[src/rtl/vwrite_axi_burst_if.sv]
// Bundle of databus-side and AXI4 write-side signals for the databus-to-AXI write bridge.
// The bridge takes the master view; the environment (databus source + AXI slave) takes the slave view.
interface vwrite_axi_burst_if #(
   parameter int AXI_ADDR_W = 32,
   parameter int AXI_DATA_W = 32,
   parameter int LEN_W      = 16
);
   logic                    databus_valid_i;
   logic                    databus_ready_o;
   logic [AXI_ADDR_W-1:0]   databus_addr_i;
   logic [LEN_W-1:0]        databus_len_i;
   logic [AXI_DATA_W-1:0]   databus_wdata_i;
   logic [AXI_DATA_W/8-1:0] databus_wstrb_i;
   logic                    databus_last_o;

   logic                    m_awvalid_o;
   logic                    m_awready_i;
   logic [AXI_ADDR_W-1:0]   m_awaddr_o;
   logic [7:0]              m_awlen_o;
   logic [2:0]              m_awsize_o;
   logic [1:0]              m_awburst_o;

   logic                    m_wvalid_o;
   logic                    m_wready_i;
   logic [AXI_DATA_W-1:0]   m_wdata_o;
   logic [AXI_DATA_W/8-1:0] m_wstrb_o;
   logic                    m_wlast_o;

   logic                    m_bvalid_i;
   logic                    m_bready_o;
   logic [1:0]              m_bresp_i;

   modport master (
      input  databus_valid_i, databus_addr_i, databus_len_i, databus_wdata_i, databus_wstrb_i,
      output databus_ready_o, databus_last_o,
      output m_awvalid_o, m_awaddr_o, m_awlen_o, m_awsize_o, m_awburst_o,
      input  m_awready_i,
      output m_wvalid_o, m_wdata_o, m_wstrb_o, m_wlast_o,
      input  m_wready_i,
      input  m_bvalid_i, m_bresp_i,
      output m_bready_o
   );

   modport slave (
      output databus_valid_i, databus_addr_i, databus_len_i, databus_wdata_i, databus_wstrb_i,
      input  databus_ready_o, databus_last_o,
      input  m_awvalid_o, m_awaddr_o, m_awlen_o, m_awsize_o, m_awburst_o,
      output m_awready_i,
      input  m_wvalid_o, m_wdata_o, m_wstrb_o, m_wlast_o,
      output m_wready_i,
      output m_bvalid_i, m_bresp_i,
      input  m_bready_o
   );
endinterface

[src/rtl/vwrite_axi_burst.sv]
// Databus write transfer to AXI4 INCR bursts, split at 256 beats and 4 KB pages.
// Holds off the next transfer until every B response of the current one has returned.
module vwrite_axi_burst #(
   parameter int AXI_ADDR_W = 32,
   parameter int AXI_DATA_W = 32,
   parameter int LEN_W      = 16
) (
   input  logic               clk,
   input  logic               rst,
   vwrite_axi_burst_if.master bus,
   output logic               busy_o,
   output logic               error_o
);
   localparam int BYTES = AXI_DATA_W / 8;
   localparam int OFF_W = $clog2(BYTES);
   localparam int CMP_W = (LEN_W > 13) ? LEN_W : 13;

   typedef enum logic [1:0] {IDLE, ADDR, DATA, RESP} state_t;

   state_t                state_q, state_d;
   logic [AXI_ADDR_W-1:0] cur_addr_q, cur_addr_d;
   logic [LEN_W-1:0]      beats_left_q, beats_left_d;
   logic [LEN_W-1:0]      outstanding_q, outstanding_d;
   logic [8:0]            beat_cnt_q, beat_cnt_d;
   logic [8:0]            burst_q, burst_d;
   logic                  error_q, error_d;

   logic [LEN_W:0]        len_round;
   logic [LEN_W-1:0]      beats_init;
   logic [12:0]           room_bytes;
   logic [CMP_W-1:0]      room_beats, left_beats, min_beats;
   logic [8:0]            burst;
   logic                  beat, burst_end, b_hs;

   // Burst size for the current position: remaining beats, 4 KB page room, 256-beat cap.
   always_comb begin
      len_round  = {1'b0, bus.databus_len_i} + (LEN_W+1)'(BYTES - 1);
      beats_init = LEN_W'(len_round >> OFF_W);
      room_bytes = 13'd4096 - {1'b0, cur_addr_q[11:0]};
      room_beats = CMP_W'(room_bytes >> OFF_W);
      left_beats = CMP_W'(beats_left_q);
      min_beats  = (left_beats < room_beats) ? left_beats : room_beats;
      burst      = (min_beats > CMP_W'(256)) ? 9'd256 : min_beats[8:0];
   end

   assign beat      = (state_q == DATA) & bus.databus_valid_i & bus.m_wready_i;
   assign burst_end = beat & (beat_cnt_q == 9'd1);
   assign b_hs      = bus.m_bvalid_i & ~rst;

   // A burst completing and a response arriving in the same cycle cancel out.
   always_comb begin
      outstanding_d = outstanding_q;
      if (burst_end && !b_hs) begin
         outstanding_d = outstanding_q + LEN_W'(1);
      end else if (!burst_end && b_hs && outstanding_q != '0) begin
         outstanding_d = outstanding_q - LEN_W'(1);
      end
   end

   always_comb begin
      state_d      = state_q;
      cur_addr_d   = cur_addr_q;
      beats_left_d = beats_left_q;
      beat_cnt_d   = beat_cnt_q;
      burst_d      = burst_q;
      error_d      = error_q;
      case (state_q)
         IDLE: begin
            if (bus.databus_valid_i && bus.databus_len_i != '0) begin
               cur_addr_d   = bus.databus_addr_i & ~AXI_ADDR_W'(BYTES - 1);
               beats_left_d = beats_init;
               error_d      = 1'b0;
               state_d      = ADDR;
            end
         end
         ADDR: begin
            if (bus.m_awready_i) begin
               burst_d    = burst;
               beat_cnt_d = burst;
               state_d    = DATA;
            end
         end
         DATA: begin
            if (beat) begin
               beat_cnt_d   = beat_cnt_q - 9'd1;
               beats_left_d = beats_left_q - LEN_W'(1);
               if (burst_end) begin
                  cur_addr_d = cur_addr_q + (AXI_ADDR_W'(burst_q) << OFF_W);
                  state_d    = (beats_left_q > LEN_W'(1)) ? ADDR : RESP;
               end
            end
         end
         RESP: begin
            if (outstanding_d == '0) begin
               state_d = IDLE;
            end
         end
         default: state_d = IDLE;
      endcase
      if (b_hs && bus.m_bresp_i != 2'b00) begin
         error_d = 1'b1;
      end
   end

   always_ff @(posedge clk) begin
      if (rst) begin
         state_q       <= IDLE;
         cur_addr_q    <= '0;
         beats_left_q  <= '0;
         outstanding_q <= '0;
         beat_cnt_q    <= '0;
         burst_q       <= '0;
         error_q       <= 1'b0;
      end else begin
         state_q       <= state_d;
         cur_addr_q    <= cur_addr_d;
         beats_left_q  <= beats_left_d;
         outstanding_q <= outstanding_d;
         beat_cnt_q    <= beat_cnt_d;
         burst_q       <= burst_d;
         error_q       <= error_d;
      end
   end

   assign bus.m_awvalid_o     = (state_q == ADDR);
   assign bus.m_awaddr_o      = cur_addr_q;
   assign bus.m_awlen_o       = (state_q == ADDR) ? 8'(burst - 9'd1) : 8'd0;
   assign bus.m_awsize_o      = 3'(OFF_W);
   assign bus.m_awburst_o     = 2'b01;

   // W channel is a straight pass-through of the databus while a burst is open.
   assign bus.m_wvalid_o      = (state_q == DATA) & bus.databus_valid_i;
   assign bus.databus_ready_o = (state_q == DATA) & bus.m_wready_i;
   assign bus.m_wdata_o       = bus.databus_wdata_i;
   assign bus.m_wstrb_o       = bus.databus_wstrb_i;
   assign bus.m_wlast_o       = (state_q == DATA) & (beat_cnt_q == 9'd1);
   assign bus.databus_last_o  = beat & (beats_left_q == LEN_W'(1));

   assign bus.m_bready_o      = ~rst;
   assign busy_o              = (state_q != IDLE);
   assign error_o             = error_q;
endmodule

[src/flat_wrapper.sv]
// flat-port wrapper written by rule: the top's interface ports become plain ports
module vwrite_axi_burst_flat 
#(
   parameter int AXI_ADDR_W = 32,
   parameter int AXI_DATA_W = 32,
   parameter int LEN_W      = 16
)
  (clk, rst, busy_o, error_o, bus_databus_valid_i, bus_databus_addr_i, bus_databus_len_i, bus_databus_wdata_i, bus_databus_wstrb_i, bus_databus_ready_o, bus_databus_last_o, bus_m_awvalid_o, bus_m_awaddr_o, bus_m_awlen_o, bus_m_awsize_o, bus_m_awburst_o, bus_m_awready_i, bus_m_wvalid_o, bus_m_wdata_o, bus_m_wstrb_o, bus_m_wlast_o, bus_m_wready_i, bus_m_bvalid_i, bus_m_bresp_i, bus_m_bready_o);
  vwrite_axi_burst_if #(.AXI_ADDR_W(AXI_ADDR_W), .AXI_DATA_W(AXI_DATA_W), .LEN_W(LEN_W)) bus_i ();
  input  logic clk;
  input  logic rst;
  output logic busy_o;
  output logic error_o;
  input wire logic [$bits(bus_i.databus_valid_i)-1:0] bus_databus_valid_i;
  input wire logic [$bits(bus_i.databus_addr_i)-1:0] bus_databus_addr_i;
  input wire logic [$bits(bus_i.databus_len_i)-1:0] bus_databus_len_i;
  input wire logic [$bits(bus_i.databus_wdata_i)-1:0] bus_databus_wdata_i;
  input wire logic [$bits(bus_i.databus_wstrb_i)-1:0] bus_databus_wstrb_i;
  output wire logic [$bits(bus_i.databus_ready_o)-1:0] bus_databus_ready_o;
  output wire logic [$bits(bus_i.databus_last_o)-1:0] bus_databus_last_o;
  output wire logic [$bits(bus_i.m_awvalid_o)-1:0] bus_m_awvalid_o;
  output wire logic [$bits(bus_i.m_awaddr_o)-1:0] bus_m_awaddr_o;
  output wire logic [$bits(bus_i.m_awlen_o)-1:0] bus_m_awlen_o;
  output wire logic [$bits(bus_i.m_awsize_o)-1:0] bus_m_awsize_o;
  output wire logic [$bits(bus_i.m_awburst_o)-1:0] bus_m_awburst_o;
  input wire logic [$bits(bus_i.m_awready_i)-1:0] bus_m_awready_i;
  output wire logic [$bits(bus_i.m_wvalid_o)-1:0] bus_m_wvalid_o;
  output wire logic [$bits(bus_i.m_wdata_o)-1:0] bus_m_wdata_o;
  output wire logic [$bits(bus_i.m_wstrb_o)-1:0] bus_m_wstrb_o;
  output wire logic [$bits(bus_i.m_wlast_o)-1:0] bus_m_wlast_o;
  input wire logic [$bits(bus_i.m_wready_i)-1:0] bus_m_wready_i;
  input wire logic [$bits(bus_i.m_bvalid_i)-1:0] bus_m_bvalid_i;
  input wire logic [$bits(bus_i.m_bresp_i)-1:0] bus_m_bresp_i;
  output wire logic [$bits(bus_i.m_bready_o)-1:0] bus_m_bready_o;
  assign bus_i.databus_valid_i = bus_databus_valid_i;
  assign bus_i.databus_addr_i = bus_databus_addr_i;
  assign bus_i.databus_len_i = bus_databus_len_i;
  assign bus_i.databus_wdata_i = bus_databus_wdata_i;
  assign bus_i.databus_wstrb_i = bus_databus_wstrb_i;
  assign bus_databus_ready_o = bus_i.databus_ready_o;
  assign bus_databus_last_o = bus_i.databus_last_o;
  assign bus_m_awvalid_o = bus_i.m_awvalid_o;
  assign bus_m_awaddr_o = bus_i.m_awaddr_o;
  assign bus_m_awlen_o = bus_i.m_awlen_o;
  assign bus_m_awsize_o = bus_i.m_awsize_o;
  assign bus_m_awburst_o = bus_i.m_awburst_o;
  assign bus_i.m_awready_i = bus_m_awready_i;
  assign bus_m_wvalid_o = bus_i.m_wvalid_o;
  assign bus_m_wdata_o = bus_i.m_wdata_o;
  assign bus_m_wstrb_o = bus_i.m_wstrb_o;
  assign bus_m_wlast_o = bus_i.m_wlast_o;
  assign bus_i.m_wready_i = bus_m_wready_i;
  assign bus_i.m_bvalid_i = bus_m_bvalid_i;
  assign bus_i.m_bresp_i = bus_m_bresp_i;
  assign bus_m_bready_o = bus_i.m_bready_o;
  vwrite_axi_burst #(.AXI_ADDR_W(AXI_ADDR_W), .AXI_DATA_W(AXI_DATA_W), .LEN_W(LEN_W)) u_core (.clk(clk), .rst(rst), .bus(bus_i), .busy_o(busy_o), .error_o(error_o));
endmodule
[config.mk]
export PLATFORM = ihp-sg13g2
export DESIGN_NAME = vwrite_axi_burst_flat
export DESIGN_NICKNAME = d
export VERILOG_FILES = /design/src/rtl/vwrite_axi_burst_if.sv /design/src/rtl/vwrite_axi_burst.sv /design/src/flat_wrapper.sv
export SDC_FILE = /design/constraint.sdc
export NUM_CORES = 1
export LEC_CHECK = 0
export CAP_MARGIN = 20
export CELL_PAD_IN_SITES_DETAIL_PLACEMENT = 0
export CELL_PAD_IN_SITES_GLOBAL_PLACEMENT = 2
export CORE_MARGIN = 20
export CORE_UTILIZATION = 24
export CTS_BUF_LIST = sg13g2_buf_8
export DETAILED_ROUTE_END_ITERATION = 8
export DONT_BUFFER_PORTS = 1
export PLACE_DENSITY_LB_ADDON = 0.12
export SKIP_CTS_REPAIR_TIMING = 1
export SYNTH_ARGS = -nofsm -noshare
export SYNTH_HDL_FRONTEND = slang
export SYNTH_SLANG_ARGS = --single-unit
[constraint.sdc]
create_clock -name clk -period 4.9 [get_ports clk]
set_clock_uncertainty 0.2 [all_clocks]
set_input_delay 0.98 -clock clk [delete_from_list [all_inputs] [get_ports clk]]
set_output_delay 0.98 -clock clk [all_outputs]
set_load 0.005 [all_outputs]
==> results of run 1 <==
## layer usage
metal	wire length, µm	up-vias
Metal2	17500	3144
Metal3	18300	39
Metal5	0	-
Metal1	-	3450
Metal4	229	0
## worst max-delay path: stages, from the launching register on
cell and delay (ps):
sg13g2_dfrbpq_1 240, sg13g2_buf_1 160, sg13g2_nor4_2 280, sg13g2_nand3_1 250, sg13g2_nor2_1 120, sg13g2_mux2_1 120, sg13g2_nand4_1 130, sg13g2_a22oi_1 330
sg13g2_buf_1 300, sg13g2_mux2_2 270, sg13g2_and2_1 120
## metrics by stage
| stage | total power [W] | util | instances | instance area (µm²) |
|---|---|---|---|---|
| floorplan | 0.00170 | - | 1094 | 13800 |
| global placement | 0.00184 | 0.237 | 1002 | 12800 |
| detailed placement | 0.00183 | 0.237 | 1002 | 12800 |
| finish | 0.00230 | 0.246 | 1032 | 13300 |
| CTS | 0.00233 | 0.246 | 1032 | 13300 |
| global route | 0.00245 | 0.246 | 1032 | 13300 |
## final cells by class
| type | count | area (µm²) | share of cell area |
|---|---|---|---|
| Timing Repair Buffer | 59 | 428 | 0.0323 |
| Inverter | 36 | 198 | 0.0149 |
| Tie cell | 90 | 653 | 0.0492 |
| Clock inverter | 13 | 70.8 | 0.00533 |
| Multi-Input combinational cell | 734 | 7450 | 0.562 |
| Clock buffer | 17 | 401 | 0.0302 |
| Sequential cell | 83 | 4070 | 0.306 |
## power groups by stage
| stage | combinational [W] | sequential, W | clock, W |
|---|---|---|---|
| after floorplan | 0.000634 | 0.00107 | 0 |
| after global placement | 0.000710 | 0.00113 | 0 |
| after detailed placement | 0.000703 | 0.00113 | 0 |
| after CTS | 0.000707 | 0.00112 | 0.000504 |
| after global routing | 0.000783 | 0.00113 | 0.000534 |
| final | 0.000696 | 0.00112 | 0.000482 |
## synth_stat cells, types with 3 or more instances
cell type and number:
sg13g2_dfrbpq_1 83, sg13g2_inv_1 35, sg13g2_a221oi_1 23, sg13g2_buf_8 15, sg13g2_xnor2_1 32, sg13g2_mux2_2 8
sg13g2_or4_1 4, sg13g2_buf_1 113, sg13g2_buf_4 5, sg13g2_a21o_1 16, sg13g2_nand4_1 19, sg13g2_and4_1 15
sg13g2_nor3_1 30, sg13g2_or2_1 11, sg13g2_nand3b_1 11, sg13g2_xor2_1 13, sg13g2_nor4_1 16, sg13g2_a22oi_1 27
sg13g2_and3_1 14, sg13g2_a21oi_1 74, sg13g2_buf_2 17, sg13g2_and2_1 40, sg13g2_nor2_1 87, sg13g2_nand2_2 3
sg13g2_mux2_1 13, sg13g2_nand2_1 87, sg13g2_nand3_1 32, sg13g2_or3_1 5, sg13g2_nor4_2 5, sg13g2_nor2b_1 11
sg13g2_o21ai_1 103, sg13g2_nand2b_1 21, sg13g2_and4_2 5
## final timing paths
check                                   startpoint                              endpoint  slack [ps]  cells after the start
max reg2reg  u_core.bus.m_awaddr_o[3]$_SDFFE_PP0P_        u_core.burst_q[7]$_SDFFE_PP0P_        2070                     11
min           u_core.beats_left_q[14]$_SDFFE_PP0P_  u_core.beats_left_q[14]$_SDFFE_PP0P_         110                      2
min reg2reg   u_core.beats_left_q[14]$_SDFFE_PP0P_  u_core.beats_left_q[14]$_SDFFE_PP0P_         110                      2
max          u_core.bus.m_awaddr_o[3]$_SDFFE_PP0P_                      bus_m_awlen_o[0]        1150                     10
## sequential cells by signal (all words and copies together) (netlist names)
signal and count:
u_core.beat_cnt_q 9, u_core.outstanding_q 16, u_core.beats_left_q 16, u_core.error_o 1, u_core.bus.m_awaddr_o 30, u_core.state_q 2
u_core.burst_q 9
## logic make-up after synthesis
family,share of synthesized area
AND/OR/NAND/NOR,0.301
flip-flops,0.309
XOR/XNOR,0.0496
buffers and inverters,0.125
other,0.00110
multiplexers,0.0300
AO/OA/AOI/OAI,0.185
==> impl_metrics.toml, run 1 <==
[detailed_routing]
drt-vias-per-instance = 6.43
via_total_after_detailed_routing = 6633
detailedRoute.firstPassIterationCount = 4
routed_wire_length_mm = 36.1
first_iter_violations = 302
drt.antenna.violating_nets = 0
detail_route.drc_violations = 0
average_wire_per_cell_in_the_routed_design_um = 35.0

[power]
clockPowerShare = 0.210
cell_leakage_power_nw = 2550
power.internal_w = 0.00158
power.share.switching = 0.312
comb_power_share = 0.303
max-vdd-ir-drop_mv = 10.3
net_switching_power_w = 0.000716
p_per_area_nw_per_um2 = 173
p_seq_frac = 0.487

[global_routing]
grt.total_usage = 0.0629
metal3_usage = 0.115
grt.overflow.total = 0
first_global_vias = 7149
gr-max-usage-layer = "Metal2"
use_metal4 = 0.0000568
grt_max_degree = 60
gr-usage-metal2 = 0.138
grt_antenna_before_repair = 0
grt_pass1_wl_mm = 53.4

[sta]
max_clock_freq_mhz = 267
fin_ws_ps = 1150
whs_ps = 106
final_period_utilization = 0.764
worst_slew_pin_slew_ps = 540
slew-limit-headroom = 0.785
finalHoldViolations = 0
setup_viol = 0
drv_fanout = 1
setup_tns_ps = 0
rsz_0062_raised_after_global_routing = "false"
period_minus_slack_ps = 3750
report.final.slew_viol_count = 0

[synthesis]
synth-main-ff-cell = "sg13g2_dfrbpq_1"
netlist.top_cell.by_area = "sg13g2_dfrbpq_1"
syn-instance-count = 1006
ys_seq_area_frac = 0.309
syn_area_per_cell_um2 = 13.1
top_cells_by_area_synth = "sg13g2_dfrbpq_1, sg13g2_o21ai_1, sg13g2_buf_1"
syn_area_um2 = 13200
netlist-cell-type-count = 43
synth_top_area_share = 0.309
ys.warnings.count = 1
yosys_register_bits = 83

[run]
max-cap-violations = 0

[floorplanning]
die_x_um = 274
core_area_um2 = 53900
die_area_um2 = 75200
die_height_um = 274
placement_rows = 61
design.portCount = 181
start_util = 0.244
tap_cells = 0

[cts]
tritoncts.num_buffers = 17
path_clk_slew_ps = 40
tritoncts = "done"
clock_latency_ps = 240
clock_sink_count = 83
ctsRootBufferMaster = "sg13g2_buf_8"
clock_tree_buffer_depth = 2
cts_htree_levels = 4

[critical_path]
arrival_ps = 2570
cp-end-kind = "output pin"
cp-start-kind = "flip-flop"
crit_fanout = 8
crit_type = "reg -> out"
cp.required_ps = 3720

[outcome]
failed_checks = "max-fanout violations"
run_status = "finished, violations left"

[finish]
fillerInstances = 3892
layout.nets = 1113
num_antenna_cells = 0
proportion_of_layout_cells_with_a_drive_suffix_above_1 = 0.0465
final_cell_mix = "sg13g2_o21ai_1, sg13g2_nor2_1, sg13g2_nand2_1"
syn_to_final_growth_pct = 0.702
mostFrequentLayoutCell = "sg13g2_o21ai_1"

[worst_hold_path]
hp-class = "reg -> reg"

[placement]
placement.io_buffers = 0
detailed_place_hpwl_mm = 28.3
place_worst_setup_slack_ps = 1390
place.gp.congestion = 0.520
No activity file was read; power rests on OpenSTA's default activity.
==> run 2, diff against run 1 <==
==> constraint.sdc (replaced) <==
create_clock -name clk -period 3.7 [get_ports clk]
set_clock_uncertainty 0.2 [all_clocks]
set_input_delay 0.74 -clock clk [delete_from_list [all_inputs] [get_ports clk]]
set_output_delay 0.74 -clock clk [all_outputs]
set_load 0.005 [all_outputs]
==> impl_metrics.toml, run 2 (synthesis results as in run 1) <==
[detailed_routing]
detailedRoute.firstPassIterationCount = 4
drt-vias-per-instance = 6.39
via_total_after_detailed_routing = 6604
routed_wire_length_mm = 36.1
first_iter_violations = 263
detail_route.drc_violations = 0
drt.antenna.violating_nets = 0
average_wire_per_cell_in_the_routed_design_um = 34.9

[critical_path]
critical_path_buf_inv_count = 2
worst_path_dominant_cell_family = "simple AND/OR/NAND/NOR gates"
timing.critical_path.mode_cell = "sg13g2_buf_1"
cp-start-kind = "flip-flop"
critical_path.cell_chain = "buf_1, nor4_2, nand3_1, nor2_1, mux2_1, nand4_1, a22oi_1, buf_1, mux2_2, a21oi_1"
critPathSlowestCell = "sg13g2_mux2_2"
cp-end-kind = "output pin"
arrival_ps = 2370
critPathMaxStageDelay_ps = 310
crit_type = "reg -> out"
cp.required_ps = 2760
crit_fanout = 7

[sta]
max_clock_freq_mhz = 302
slew-limit-headroom = 0.804
report.final.slew_viol_count = 0
worst_slew_pin_slew_ps = 491
final_period_utilization = 0.895
drv_fanout = 1
finalHoldViolations = 0
setup_viol = 0
period_minus_slack_ps = 3310
setup_tns_ps = 0
fin_ws_ps = 389
rsz_0062_raised_after_global_routing = "false"

[finish]
fillerInstances = 3897
num_antenna_cells = 0
largest_register_ffs = 30
layout.nets = 1115
register_area_um2 = 4070
multi_input_area_um2 = 7450
final_cell_mix = "sg13g2_o21ai_1, sg13g2_nor2_1, sg13g2_nand2_1"
proportion_of_layout_cells_with_a_drive_suffix_above_1 = 0.0493
mostFrequentLayoutCell = "sg13g2_o21ai_1"
syn_to_final_growth_pct = 0.854
post_layout_nonfiller_instances = 1034

[outcome]
failed_checks = "max-fanout violations"
run_status = "finished, violations left"

[cts]
ctsRootBufferMaster = "sg13g2_buf_8"
clock_latency_ps = 240
tritoncts.num_buffers = 17
path_clk_slew_ps = 30
cts_htree_levels = 4
clock_sink_count = 83
tritoncts = "done"
clock_tree_buffer_depth = 2

[placement]
detailed_place_hpwl_mm = 28.5
place.gp.congestion = 0.527
place_worst_setup_slack_ps = 579
placed_cells_incl_taps = 1004
placement.io_buffers = 0

[floorplanning]
die_x_um = 274
start_util = 0.244
core_area_um2 = 53900
design.portCount = 181
placement_rows = 61
die_height_um = 274
tap_cells = 0
die_area_um2 = 75200

[global_routing]
grt.overflow.total = 0
grt_max_degree = 60
first_global_vias = 7088
grt_pass1_wl_mm = 53.4
grt_antenna_before_repair = 0
grt.total_usage = 0.0630

[run]
max-cap-violations = 0

[worst_hold_path]
hp-class = "reg -> reg"

[power]
cell_leakage_power_nw = 2550
p_per_area_nw_per_um2 = 229
max-vdd-ir-drop_mv = 5.45
run 2: cell count changes in the layout (fill, tap and decap cells not counted), sizes merged:
cell and change:
buf +2
run 2: where the power goes:
| part | internal, W | switching, W | total (W) |
|---|---|---|---|
| Sequential | 0.00137 | 0.000109 | 0.00148 |
| Combinational | 0.000373 | 0.000549 | 0.000922 |
| Clock | 0.000346 | 0.000295 | 0.000643 |
run 2: final timing paths:
check / to / cells past startpoint / slack [ps] / start
worst max-delay path: bus_m_awlen_o[5] / 10 / 390 / u_core.bus.m_awaddr_o[2]$_SDFFE_PP0P_
worst min-delay path: u_core.error_o$_SDFFE_PP0P_ / 2 / 120 / u_core.error_o$_SDFFE_PP0P_
worst max register to register: u_core.beat_cnt_q[2]$_SDFFE_PP0P_ / 11 / 1150 / u_core.bus.m_awaddr_o[2]$_SDFFE_PP0P_
worst min register to register: u_core.error_o$_SDFFE_PP0P_ / 2 / 120 / u_core.error_o$_SDFFE_PP0P_
run 2: layout make-up:
class | instances | area share
multi-input cells | 734 | 0.561
flip-flops and latches | 83 | 0.306
tie cells | 90 | 0.0492
repair buffers | 61 | 0.0337
clock buffers | 17 | 0.0302
inverters | 36 | 0.0149
clock inverters | 13 | 0.00533
run 2: per-layer routing:
metal | GRT usage | vias to the layer above | routed length [µm]
Metal5 | 0 | - | 0
Metal4 | 0.0000568 | 0 | 174
Metal3 | 0.115 | 32 | 18300
Metal2 | 0.139 | 3118 | 17600
Metal1 | - | 3454 | -
run 2: tightest hold or removal path: cells and delay by family, from the launching register on:
kind / cells / cell delay, ps
and+or+nand+nor: 1 / 40
AOI/OAI and AO/OA: 1 / 50
DFF: 1 / 200
run 2: per-stage QoR:
stage / util / hold slack (ps) / power, W / instance area [µm²]
2_1_floorplan: - / 78.9 / 0.00226 / 13800
3_3_place_gp: 0.238 / 108 / 0.00244 / 12800
3_5_place_dp: 0.238 / 111 / 0.00243 / 12800
4_1_cts: 0.247 / 120 / 0.00310 / 13300
5_1_grt: 0.247 / 150 / 0.00325 / 13300
6_report: 0.247 / 115 / 0.00305 / 13300
